==> src/rtl/lsu_pkg.sv <==
// Shared types and defaults for the LSU convolution sequencer.
// State encoding, bus width defaults and the activation/pooling selector encodings.
package lsu_pkg;

  localparam int ADDR_W_DEF = 8;
  localparam int LEN_W_DEF  = 4;
  localparam int RD_LAT_DEF = 2;

  typedef enum logic [2:0] {
    S_IDLE,
    S_CLR,
    S_FEED,
    S_DRAIN,
    S_WAIT,
    S_ACT,
    S_POOL,
    S_DONE
  } state_t;

  typedef enum logic [1:0] {
    ACT_RELU    = 2'd0,
    ACT_SIGMOID = 2'd1,
    ACT_TANH    = 2'd2,
    ACT_GELU    = 2'd3
  } act_type_e;

  typedef enum logic [1:0] {
    POOL_1X1 = 2'd0,
    POOL_2X2 = 2'd1,
    POOL_3X3 = 2'd2,
    POOL_4X4 = 2'd3
  } pool_size_e;

endpackage

==> src/rtl/lsu_conv_seq_if.sv <==
// Command, RAM read and MXU control bundle of the convolution sequencer.
// master = command/MXU side driving the sequencer, slave = the sequencer itself.
interface lsu_conv_seq_if
  import lsu_pkg::*;
#(
  parameter int ADDR_W = ADDR_W_DEF,
  parameter int LEN_W  = LEN_W_DEF
);

  logic              cmd_vld;
  logic              cmd_rdy;
  logic [ADDR_W-1:0] cmd_iram_base;
  logic              cmd_iram_dir;
  logic [LEN_W-1:0]  cmd_iram_rows;
  logic [ADDR_W-1:0] cmd_wram_base;
  logic              cmd_wram_dir;
  logic [LEN_W-1:0]  cmd_wram_rows;
  logic              cmd_act;
  logic [1:0]        cmd_act_type;
  logic              cmd_pool;
  logic [1:0]        cmd_pool_size;

  logic              iram_rd_vld;
  logic [ADDR_W-1:0] iram_rd_addr;
  logic              wram_rd_vld;
  logic [ADDR_W-1:0] wram_rd_addr;

  logic              mxu_clr;
  logic              mxu_feed_vld;
  logic [LEN_W-1:0]  mxu_row_idx;
  logic              mxu_act_vld;
  logic [1:0]        mxu_act_type;
  logic              mxu_pool_vld;
  logic [1:0]        mxu_pool_size;
  logic              mxu_rdy;

  logic              busy;
  logic              done;

  modport master (
    output cmd_vld, cmd_iram_base, cmd_iram_dir, cmd_iram_rows,
           cmd_wram_base, cmd_wram_dir, cmd_wram_rows,
           cmd_act, cmd_act_type, cmd_pool, cmd_pool_size, mxu_rdy,
    input  cmd_rdy, iram_rd_vld, iram_rd_addr, wram_rd_vld, wram_rd_addr,
           mxu_clr, mxu_feed_vld, mxu_row_idx, mxu_act_vld, mxu_act_type,
           mxu_pool_vld, mxu_pool_size, busy, done
  );

  modport slave (
    input  cmd_vld, cmd_iram_base, cmd_iram_dir, cmd_iram_rows,
           cmd_wram_base, cmd_wram_dir, cmd_wram_rows,
           cmd_act, cmd_act_type, cmd_pool, cmd_pool_size, mxu_rdy,
    output cmd_rdy, iram_rd_vld, iram_rd_addr, wram_rd_vld, wram_rd_addr,
           mxu_clr, mxu_feed_vld, mxu_row_idx, mxu_act_vld, mxu_act_type,
           mxu_pool_vld, mxu_pool_size, busy, done
  );

endinterface

==> src/rtl/lsu_rd_addr_gen.sv <==
// Per-RAM row address generator: read enable and base +/- row index, modulo 2^ADDR_W.
// Purely combinational; the address is forced to zero whenever no read is issued.
module lsu_rd_addr_gen #(
  parameter int ADDR_W = 8,
  parameter int LEN_W  = 4
) (
  input  logic              i_en,
  input  logic [ADDR_W-1:0] i_base,
  input  logic              i_dir,
  input  logic [LEN_W-1:0]  i_rows,
  input  logic [LEN_W-1:0]  i_idx,
  output logic              o_rd_vld,
  output logic [ADDR_W-1:0] o_rd_addr
);

  logic [ADDR_W-1:0] w_ofs;

  assign w_ofs     = ADDR_W'(i_idx);
  assign o_rd_vld  = i_en && (i_idx <= i_rows);
  assign o_rd_addr = o_rd_vld ? (i_dir ? i_base + w_ofs : i_base - w_ofs) : '0;

endmodule

==> src/rtl/lsu_conv_seq.sv <==
// Sequences one conv command: MXU clear, row reads from IRAM/WRAM, drain, optional act/pool, done.
// One command at a time; cmd_rdy only in IDLE, so commands arriving while busy stall upstream.
module lsu_conv_seq
  import lsu_pkg::*;
#(
  parameter int ADDR_W = ADDR_W_DEF,
  parameter int LEN_W  = LEN_W_DEF,
  parameter int RD_LAT = RD_LAT_DEF
) (
  input  logic         clk,
  input  logic         rst,
  lsu_conv_seq_if.slave bus
);

  state_t            r_state;
  state_t            w_state_nxt;

  logic [ADDR_W-1:0] r_iram_base;
  logic              r_iram_dir;
  logic [LEN_W-1:0]  r_iram_rows;
  logic [ADDR_W-1:0] r_wram_base;
  logic              r_wram_dir;
  logic [LEN_W-1:0]  r_wram_rows;
  logic              r_act;
  act_type_e         r_act_type;
  logic              r_pool;
  pool_size_e        r_pool_size;

  logic [LEN_W-1:0]  r_cnt;
  logic [2:0]        r_dcnt;
  logic [LEN_W-1:0]  w_last;
  logic              w_beat;

  logic [RD_LAT-1:0] r_dly_vld;
  logic [LEN_W-1:0]  r_dly_idx [RD_LAT];

  assign w_last = (r_iram_rows > r_wram_rows) ? r_iram_rows : r_wram_rows;
  assign w_beat = (r_state == S_FEED);

  always_ff @(posedge clk or posedge rst) begin
    if (rst) r_state <= S_IDLE;
    else     r_state <= w_state_nxt;
  end

  always_comb begin
    w_state_nxt = r_state;
    case (r_state)
      S_IDLE:  if (bus.cmd_vld) w_state_nxt = S_CLR;
      S_CLR:   w_state_nxt = S_FEED;
      S_FEED:  if (r_cnt == w_last) w_state_nxt = S_DRAIN;
      S_DRAIN: if (r_dcnt == 3'(RD_LAT - 1)) w_state_nxt = S_WAIT;
      S_WAIT:  if (bus.mxu_rdy) w_state_nxt = r_act ? S_ACT : (r_pool ? S_POOL : S_DONE);
      S_ACT:   if (bus.mxu_rdy) w_state_nxt = r_pool ? S_POOL : S_DONE;
      S_POOL:  if (bus.mxu_rdy) w_state_nxt = S_DONE;
      S_DONE:  w_state_nxt = S_IDLE;
      default: w_state_nxt = S_IDLE;
    endcase
  end

  always_ff @(posedge clk or posedge rst) begin
    if (rst) begin
      r_iram_base <= '0;
      r_iram_dir  <= 1'b0;
      r_iram_rows <= '0;
      r_wram_base <= '0;
      r_wram_dir  <= 1'b0;
      r_wram_rows <= '0;
      r_act       <= 1'b0;
      r_act_type  <= ACT_RELU;
      r_pool      <= 1'b0;
      r_pool_size <= POOL_1X1;
    end else if (r_state == S_IDLE && bus.cmd_vld) begin
      r_iram_base <= bus.cmd_iram_base;
      r_iram_dir  <= bus.cmd_iram_dir;
      r_iram_rows <= bus.cmd_iram_rows;
      r_wram_base <= bus.cmd_wram_base;
      r_wram_dir  <= bus.cmd_wram_dir;
      r_wram_rows <= bus.cmd_wram_rows;
      r_act       <= bus.cmd_act;
      r_act_type  <= act_type_e'(bus.cmd_act_type);
      r_pool      <= bus.cmd_pool;
      r_pool_size <= pool_size_e'(bus.cmd_pool_size);
    end
  end

  // Row counter only runs in FEED, drain counter only in DRAIN; both idle at zero.
  always_ff @(posedge clk or posedge rst) begin
    if (rst) begin
      r_cnt  <= '0;
      r_dcnt <= '0;
    end else begin
      r_cnt  <= (r_state == S_FEED)  ? r_cnt + 1'b1  : '0;
      r_dcnt <= (r_state == S_DRAIN) ? r_dcnt + 1'b1 : '0;
    end
  end

  always_ff @(posedge clk or posedge rst) begin
    if (rst) begin
      r_dly_vld <= '0;
      for (int k = 0; k < RD_LAT; k++) r_dly_idx[k] <= '0;
    end else begin
      r_dly_vld[0] <= w_beat;
      r_dly_idx[0] <= w_beat ? r_cnt : '0;
      for (int k = 1; k < RD_LAT; k++) begin
        r_dly_vld[k] <= r_dly_vld[k-1];
        r_dly_idx[k] <= r_dly_idx[k-1];
      end
    end
  end

  lsu_rd_addr_gen #(.ADDR_W(ADDR_W), .LEN_W(LEN_W)) u_iram_gen (
    .i_en      (w_beat),
    .i_base    (r_iram_base),
    .i_dir     (r_iram_dir),
    .i_rows    (r_iram_rows),
    .i_idx     (r_cnt),
    .o_rd_vld  (bus.iram_rd_vld),
    .o_rd_addr (bus.iram_rd_addr)
  );

  lsu_rd_addr_gen #(.ADDR_W(ADDR_W), .LEN_W(LEN_W)) u_wram_gen (
    .i_en      (w_beat),
    .i_base    (r_wram_base),
    .i_dir     (r_wram_dir),
    .i_rows    (r_wram_rows),
    .i_idx     (r_cnt),
    .o_rd_vld  (bus.wram_rd_vld),
    .o_rd_addr (bus.wram_rd_addr)
  );

  assign bus.cmd_rdy       = (r_state == S_IDLE);
  assign bus.busy          = (r_state != S_IDLE);
  assign bus.done          = (r_state == S_DONE);
  assign bus.mxu_clr       = (r_state == S_CLR);
  assign bus.mxu_feed_vld  = r_dly_vld[RD_LAT-1];
  assign bus.mxu_row_idx   = r_dly_idx[RD_LAT-1];
  assign bus.mxu_act_vld   = (r_state == S_ACT);
  assign bus.mxu_act_type  = r_act_type;
  assign bus.mxu_pool_vld  = (r_state == S_POOL);
  assign bus.mxu_pool_size = r_pool_size;

endmodule

==> src/flat_wrapper.sv <==
// flat-port wrapper written by rule: the top's interface ports become plain ports
module lsu_conv_seq_flat import lsu_pkg::*;
#(
  parameter int ADDR_W = ADDR_W_DEF,
  parameter int LEN_W  = LEN_W_DEF,
  parameter int RD_LAT = RD_LAT_DEF
)
  (clk, rst, bus_cmd_vld, bus_cmd_iram_base, bus_cmd_iram_dir, bus_cmd_iram_rows, bus_cmd_wram_base, bus_cmd_wram_dir, bus_cmd_wram_rows, bus_cmd_act, bus_cmd_act_type, bus_cmd_pool, bus_cmd_pool_size, bus_mxu_rdy, bus_cmd_rdy, bus_iram_rd_vld, bus_iram_rd_addr, bus_wram_rd_vld, bus_wram_rd_addr, bus_mxu_clr, bus_mxu_feed_vld, bus_mxu_row_idx, bus_mxu_act_vld, bus_mxu_act_type, bus_mxu_pool_vld, bus_mxu_pool_size, bus_busy, bus_done);
  lsu_conv_seq_if #(.ADDR_W(ADDR_W), .LEN_W(LEN_W)) bus_i ();
  input  logic clk;
  input  logic rst;
  input wire logic [$bits(bus_i.cmd_vld)-1:0] bus_cmd_vld;
  input wire logic [$bits(bus_i.cmd_iram_base)-1:0] bus_cmd_iram_base;
  input wire logic [$bits(bus_i.cmd_iram_dir)-1:0] bus_cmd_iram_dir;
  input wire logic [$bits(bus_i.cmd_iram_rows)-1:0] bus_cmd_iram_rows;
  input wire logic [$bits(bus_i.cmd_wram_base)-1:0] bus_cmd_wram_base;
  input wire logic [$bits(bus_i.cmd_wram_dir)-1:0] bus_cmd_wram_dir;
  input wire logic [$bits(bus_i.cmd_wram_rows)-1:0] bus_cmd_wram_rows;
  input wire logic [$bits(bus_i.cmd_act)-1:0] bus_cmd_act;
  input wire logic [$bits(bus_i.cmd_act_type)-1:0] bus_cmd_act_type;
  input wire logic [$bits(bus_i.cmd_pool)-1:0] bus_cmd_pool;
  input wire logic [$bits(bus_i.cmd_pool_size)-1:0] bus_cmd_pool_size;
  input wire logic [$bits(bus_i.mxu_rdy)-1:0] bus_mxu_rdy;
  output wire logic [$bits(bus_i.cmd_rdy)-1:0] bus_cmd_rdy;
  output wire logic [$bits(bus_i.iram_rd_vld)-1:0] bus_iram_rd_vld;
  output wire logic [$bits(bus_i.iram_rd_addr)-1:0] bus_iram_rd_addr;
  output wire logic [$bits(bus_i.wram_rd_vld)-1:0] bus_wram_rd_vld;
  output wire logic [$bits(bus_i.wram_rd_addr)-1:0] bus_wram_rd_addr;
  output wire logic [$bits(bus_i.mxu_clr)-1:0] bus_mxu_clr;
  output wire logic [$bits(bus_i.mxu_feed_vld)-1:0] bus_mxu_feed_vld;
  output wire logic [$bits(bus_i.mxu_row_idx)-1:0] bus_mxu_row_idx;
  output wire logic [$bits(bus_i.mxu_act_vld)-1:0] bus_mxu_act_vld;
  output wire logic [$bits(bus_i.mxu_act_type)-1:0] bus_mxu_act_type;
  output wire logic [$bits(bus_i.mxu_pool_vld)-1:0] bus_mxu_pool_vld;
  output wire logic [$bits(bus_i.mxu_pool_size)-1:0] bus_mxu_pool_size;
  output wire logic [$bits(bus_i.busy)-1:0] bus_busy;
  output wire logic [$bits(bus_i.done)-1:0] bus_done;
  assign bus_i.cmd_vld = bus_cmd_vld;
  assign bus_i.cmd_iram_base = bus_cmd_iram_base;
  assign bus_i.cmd_iram_dir = bus_cmd_iram_dir;
  assign bus_i.cmd_iram_rows = bus_cmd_iram_rows;
  assign bus_i.cmd_wram_base = bus_cmd_wram_base;
  assign bus_i.cmd_wram_dir = bus_cmd_wram_dir;
  assign bus_i.cmd_wram_rows = bus_cmd_wram_rows;
  assign bus_i.cmd_act = bus_cmd_act;
  assign bus_i.cmd_act_type = bus_cmd_act_type;
  assign bus_i.cmd_pool = bus_cmd_pool;
  assign bus_i.cmd_pool_size = bus_cmd_pool_size;
  assign bus_i.mxu_rdy = bus_mxu_rdy;
  assign bus_cmd_rdy = bus_i.cmd_rdy;
  assign bus_iram_rd_vld = bus_i.iram_rd_vld;
  assign bus_iram_rd_addr = bus_i.iram_rd_addr;
  assign bus_wram_rd_vld = bus_i.wram_rd_vld;
  assign bus_wram_rd_addr = bus_i.wram_rd_addr;
  assign bus_mxu_clr = bus_i.mxu_clr;
  assign bus_mxu_feed_vld = bus_i.mxu_feed_vld;
  assign bus_mxu_row_idx = bus_i.mxu_row_idx;
  assign bus_mxu_act_vld = bus_i.mxu_act_vld;
  assign bus_mxu_act_type = bus_i.mxu_act_type;
  assign bus_mxu_pool_vld = bus_i.mxu_pool_vld;
  assign bus_mxu_pool_size = bus_i.mxu_pool_size;
  assign bus_busy = bus_i.busy;
  assign bus_done = bus_i.done;
  lsu_conv_seq #(.ADDR_W(ADDR_W), .LEN_W(LEN_W), .RD_LAT(RD_LAT)) u_core (.clk(clk), .rst(rst), .bus(bus_i));
endmodule
==> config.mk <==
export PLATFORM = ihp-sg13g2
export DESIGN_NAME = lsu_conv_seq_flat
export DESIGN_NICKNAME = d
export VERILOG_FILES = /design/src/rtl/lsu_pkg.sv /design/src/rtl/lsu_conv_seq_if.sv /design/src/rtl/lsu_rd_addr_gen.sv /design/src/rtl/lsu_conv_seq.sv /design/src/flat_wrapper.sv
export SDC_FILE = /design/constraint.sdc
export NUM_CORES = 1
export LEC_CHECK = 0
export BUFFER_PORTS_ARGS = -buffer_cell sg13g2_buf_2
export CELL_PAD_IN_SITES_DETAIL_PLACEMENT = 0
export CELL_PAD_IN_SITES_GLOBAL_PLACEMENT = 2
export CORE_MARGIN = 25
export CORE_UTILIZATION = 37
export DETAILED_ROUTE_END_ITERATION = 6
export PLACE_DENSITY_LB_ADDON = 0.1
export SLEW_MARGIN = 40
export SYNTH_ARGS = -nofsm -noshare
export SYNTH_HDL_FRONTEND = slang
export SYNTH_SLANG_ARGS = --single-unit
==> constraint.sdc <==
create_clock -name clk -period 2.2 [get_ports clk]
set_input_delay 0.33 -clock clk [delete_from_list [all_inputs] [get_ports clk]]
set_output_delay 0.33 -clock clk [all_outputs]
set_load 0.1 [all_outputs]
# [After elaboration in Yosys (flattened, before gate mapping)]
# Index checks and enable logic that the tools add are counted.
[word_totals] elab_cells=63 in_bits=36 rom_bits=0 memories=0 reg_bits=52 output_inout_bits=33 ramBits=0 latch_bits=0
[classes] multipliers=0 n_eq_ne=15 shifts=0 n_div=0 n_reduce_logical=6 add_sub_neg=6 magnitude_cmp=3 mux=17 bitwise=0
[op_table] op="8-bit two-way mux" count=4
[op_table] op="3-bit two-way mux" count=8
[op_table] op="3-bit one-hot mux with 8 select lines" count=1
[op_table] op="8-bit by 4-bit adder with 8-bit output" count=2
[op_table] op="8-bit by 4-bit subtractor with 8-bit output" count=2
[op_table] op="3-bit equality test, second input constant" count=4
[op_table] op="4-bit two-way mux" count=3
[op_table] op="4-bit <= comparator" count=2
[op_table] op="2-bit inequality test, second input constant" count=4
[op_table] op="3-bit by 1-bit equality test with 1-bit output, second input constant" count=2
[op_table] op="3-bit by 2-bit equality test with 1-bit output, second input constant" count=2
[op_table] op="6-bit AND reduction" count=1
[op_table] op="4-bit by 1-bit adder with 4-bit output, second input constant" count=1
[op_table] op="4-bit equality test" count=1
[op_table] op="4-bit greater-than comparator" count=1
[op_table] op="2-bit by 1-bit inequality test with 1-bit output, second input constant" count=2
[op_table] op="3-bit by 1-bit adder with 3-bit output, second input constant" count=1
[op_table] op="1-bit logical AND" count=3
[op_table] op="3-bit zero test" count=1
[op_table] op="3-bit nonzero test" count=1
[op_table] op="1-bit two-way mux" count=1

# [Longest topological paths before layout]
[logic_depth] word_depth=5 mapped_depth=9 mapped_depth_nobuf=7

# [Modules after synthesis]
# Synthesis repeated with hierarchy kept, for this count alone.
[unflattened] hier_cells=358 area_unflattened_um2=5961.7
[modules_own_cells] mod="lsu_conv_seq" area_each_um2=4140.2 cells_per_inst=190 seq_area_each_um2=2547.4 instances=1
[modules_own_cells] mod="lsu_rd_addr_gen" area_each_um2=910.8 cells_per_inst=84 seq_area_each_um2=0.0 instances=2

# [Worst setup path after synthesis]
# No wires, ideal clock.
[synth_timing] path_kind="reg-to-output" start="register u_core.r_state[0]" end="output bus_busy" stages_incl_launch_ff=3 path_buffers=0 required_time_ns=1.870 t_arrival_ns=2.006 slack_ns=-0.136 path_cell_list="dfrbpq_1 nor3_1 inv_1"
[synth_between] elab_chain_cells=1
[synth_rtl] item="from (decl)" line="lsu_conv_seq.sv:15" source="state_t r_state;"
[synth_rtl] item="from (signal assigned)" line="lsu_conv_seq.sv:42" source="else r_state <= w_state_nxt;"
[synth_rtl] item="3-bit nonzero test" line="lsu_conv_seq.sv:132" source="assign bus.busy = (r_state != S_IDLE);"
[synth_rtl] item="to (decl)" line="flat_wrapper.sv:36" source="output wire logic [$bits(bus_i.busy)-1:0] bus_busy;"
# Every way passes these cells.

# [Worst setup path after layout]
[layout_timing] start="register u_core.r_cnt[0]" end="output bus_iram_rd_addr[7]"
[layout_between] elab_chain_cells=3
[layout_rtl] item="from (decl)" line="lsu_conv_seq.sv:29" source="logic [LEN_W-1:0] r_cnt;"
[layout_rtl] item="from (signal assigned)" line="lsu_conv_seq.sv:92" source="r_cnt <= (r_state == S_FEED) ? r_cnt + 1'b1 : '0;"
[layout_rtl] item="8-bit by 4-bit subtractor with 8-bit output, or another cell as far along" line="lsu_rd_addr_gen.sv:20" source="assign o_rd_addr = o_rd_vld ? (i_dir ? i_base + w_ofs : i_base - w_ofs) : '0;"
[layout_rtl] item="8-bit two-way mux / 1-bit logical AND (equally long branches)" line="lsu_rd_addr_gen.sv:20, lsu_rd_addr_gen.sv:19"
[layout_rtl] item="8-bit two-way mux (*)" line="lsu_rd_addr_gen.sv:20"
[layout_rtl] item="to (decl)" line="flat_wrapper.sv:26" source="output wire logic [$bits(bus_i.iram_rd_addr)-1:0] bus_iram_rd_addr;"
# Mark *: on every way between the ends. The rest lies on a longest branch, timed or not.

==> flow_metrics.tcl <==
set metrics [dict create \
    floorplan.initialDensity_pct 38.11 \
    firstDrtPassIters 4 \
    worstSetupPathType "reg -> out" \
    hold_end "u_core.bus.mxu_row_idx[2]$_DFF_PP0_" \
    ant_nets 0 \
    cts_inserted_buffers 9 \
    fmaxAchievable_mhz 468.0 \
    post_synth_num_cell_types 30 \
    setup_repair_after_global_routing_missed_its_margin "yes" \
    post_layout_nonfiller_instances 456 \
    worst_hold_path.num_cells 0 \
    cts.path.max_buffers 2 \
    tightestPinTransition_ns 0.2588 \
    clk_root_buffer_cell "buf_4" \
    place.gp.congestion 0.4986 \
    ioPinCount 69 \
    count_of_antenna_diodes_in_the_layout 0 \
    grt_pass1_wl_mm 17.86 \
    r2r.worst_path.cells 10 \
    tritoncts_clock_tree "built" \
    floorplan.core_area_um2 14860 \
    critPathMaxFanout 5 \
    ys_seq_area_share_pct 44.97 \
    wirelength_mm 11.27 \
    timing.slew.headroom_pct 89.68 \
    tap-cell-count 0 \
    violation_count_after_the_first_detailed_routing_iteration 78 \
    drv_cap 0 \
    fin_skew_ns 0.008579 \
    cts_max_level 3 \
    tritoncts_num_sinks 52 \
    area_delta_synth_final_pct 21.17 \
    ir_worst_vdd_mv 13.51 \
    detailedPlace.worstSlack_ns 0.1487 \
    grtUsageTotal_pct 5.094 \
    clk_latency_ns 0.24 \
    crit_path_start_kind "flop" \
    post_synthesis_cell_area_um2 5665 \
    reg2reg_slack_ns 0.83 \
    crit_required_ns 1.87 \
    metal2_wire_length_mm 5.701 \
    grt_overflow 0 \
    pins_over_their_fanout_limit 0 \
    overall_die_height_um 173.7 \
    run_status "finished, final reports clean" \
    metal4_length_um 111 \
    ys_ff_latch 52 \
    r2r_start "u_core.r_cnt[0]$_DFF_PP0_" \
    timing.final.crit_share_pct 97.13 \
    drcViolationCount 0 \
    die_area_um2 30180 \
    wl_metal3_mm 5.462 \
    port_buffers 68 \
    nNetsFinal 490 \
    detailed_place_hpwl_mm 8.972 \
    dpl.cell_count 429 \
    syn-mean-instance-area_um2 16.42 \
    drive_above_1_share_pct 22.37 \
    hold_violations 0 \
    holdCritPathClass "reg -> reg" \
    hold_start "u_core.r_dly_idx[6]$_DFF_PP0_" \
    post-route-worst-setup-slack_ns 0.06304 \
    p_leak_uw 0.5337 \
    placement_row_count 32 \
    fill_cells 924 \
    commonest_non_fill_non_tap_cells_in_the_layout "64 x buf_2, 50 x dfrbpq_1, 45 x nor2_1" \
    endpoint_kind "output pin" \
    finalMaxSlewViolations 0 \
    avgViaCountPerCell 5.662 \
    grt_pass1_vias 2744 \
    grt_max_degree 9 \
    regToRegEndpoint "u_core.r_state[0]$_DFFE_PP0P_" \
    min_period_ns 2.137 \
    power_density_nw_per_um2 810.0 \
    ctsHoldBuffers 0 \
    synth.yosys.warnings 1 \
    finalCoreUtilization_pct 46.18 \
    clkTransAtPathRegs_ns 0.05 \
    final_common_cell "buf_2" \
    route.vias.total 2582 \
    syn-num-nets 381 \
    post_synth_inst_count 345 \
    setup_viol 0 \
    detail_route.wl_per_cell_um 24.72 \
    critPathArrivalTime_ns 1.81 \
    antenna_found_initial 0 \
    die_w_um 173.7 \
]
[logic make-up after synthesis]
group           share of synthesized area (%)
mux                                     13.45
compound gates                          7.621
xor+xnor                                6.406
flops                                   44.97
buf+inv                                 5.477
simple gates                            22.07
[report_power, final]
part,internal [uW],total (uW),switching [uW]
logic,1220,3140,1920
clock network,156,367,210
registers,1800,2050,244
total,3180,5560,2380
[what timing repair did]
item                                    in CTS  in global routing
hold endpoints to repair                     0                  0
endpoints found under the setup margin       6                 14
resized for setup                            5                 19
pin swaps                                    3                  9
setup buffers                                2                 12
[metal layers]
layer | vias to the layer above | GRT usage, % | share of wire [%]
Metal4 | 0 | 0 | 0.98
Metal1 | 1422 | - | -
Metal2 | 1138 | 11.77 | 51
Metal5 | - | 0 | 0
Metal3 | 22 | 8.889 | 48
[state kept, by name (all words and copies together) (netlist names)]
register,count
u_core.r_dly_idx,4
u_core.r_iram_dir,1
u_core.r_dcnt,3
u_core.bus.mxu_row_idx,4
u_core.r_wram_rows,4
u_core.bus.mxu_pool_size,2
u_core.r_act,1
u_core.r_dly_vld,2
u_core.r_cnt,4
u_core.r_state,3
u_core.r_pool,1
u_core.bus.mxu_act_type,2
u_core.r_iram_rows,4
u_core.r_wram_base,8
u_core.r_iram_base,8
u_core.r_wram_dir,1
[cells in the mapped netlist]
library cell	instances	share of area [%]
dfrbpq_1	52	45
nor2_1	47	6.0
mux2_1	42	13
xnor2_1	21	5.4
inv_1	20	1.9
nand2_1	20	2.6
o21ai_1	18	2.9
nor2b_1	17	2.7
buf_1	13	1.7
nor3_1	13	2.1
a21oi_1	12	1.9
and2_1	9	1.4
nand2b_1	9	1.4
a221oi_1	8	2.1
and3_1	7	1.6
nand3_1	6	0.96
a22oi_1	4	0.77
or2_1	4	0.64
xor2_1	4	1.0
buf_4	3	0.77
nor4_1	3	0.58
or3_1	3	0.67
and4_1	2	0.51
buf_8	2	0.83
and3_2	1	0.22
buf_2	1	0.16
inv_2	1	0.13
nor2_2	1	0.19
or2_2	1	0.19
or4_1	1	0.26
[per-stage QoR]
stage               setup TNS (ns)  total power (uW)  area, um^2  hold WS, ns
floorplan                        0              4358        5675       0.1836
detailed placement               0              5116        6516       0.1850
CTS                              0              5512        6695       0.1995
finish                           0              5560        6864       0.1980
global placement                 0              5109        6516       0.1850
global route               -0.2706              5902        6864       0.2010
[final cells by class]
class | instances | area [um^2] | area share, %
Sequential cell | 52 | 2551 | 37.17
Clock inverter | 4 | 21.77 | 0.3172
Multi-Input combinational cell | 253 | 2858 | 41.63
Timing Repair Buffer | 117 | 1187 | 17.29
Inverter | 21 | 116.1 | 1.692
Clock buffer | 9 | 130.6 | 1.903
[critical path: stages, from the launching register on]
cell      delay (ns)
dfrbpq_2        0.21
or3_1           0.18
a221oi_1        0.19
buf_2           0.13
and2_1          0.09
o21ai_1         0.06
a221oi_1        0.14
buf_2           0.14
mux2_1          0.18
mux2_2          0.17
buf_16          0.10
[worst max path at each step]
stage / cells past startpoint / slack, ns / start / to
2_1_floorplan: 9 / 0.03 / u_core.r_cnt[1]$_DFF_PP0_ / bus_wram_rd_addr[5]
3_3_place_gp: 11 / 0.15 / u_core.r_cnt[1]$_DFF_PP0_ / bus_iram_rd_addr[7]
3_5_place_dp: 11 / 0.15 / u_core.r_cnt[1]$_DFF_PP0_ / bus_iram_rd_addr[7]
4_1_cts: 10 / 0.004 / u_core.r_cnt[0]$_DFF_PP0_ / bus_iram_rd_addr[7]
5_1_grt: 10 / -0.07 / u_core.r_cnt[0]$_DFF_PP0_ / bus_iram_rd_addr[7]
6_report: 10 / 0.06 / u_core.r_cnt[0]$_DFF_PP0_ / bus_iram_rd_addr[7]
Power figures use the tool's default switching activity.
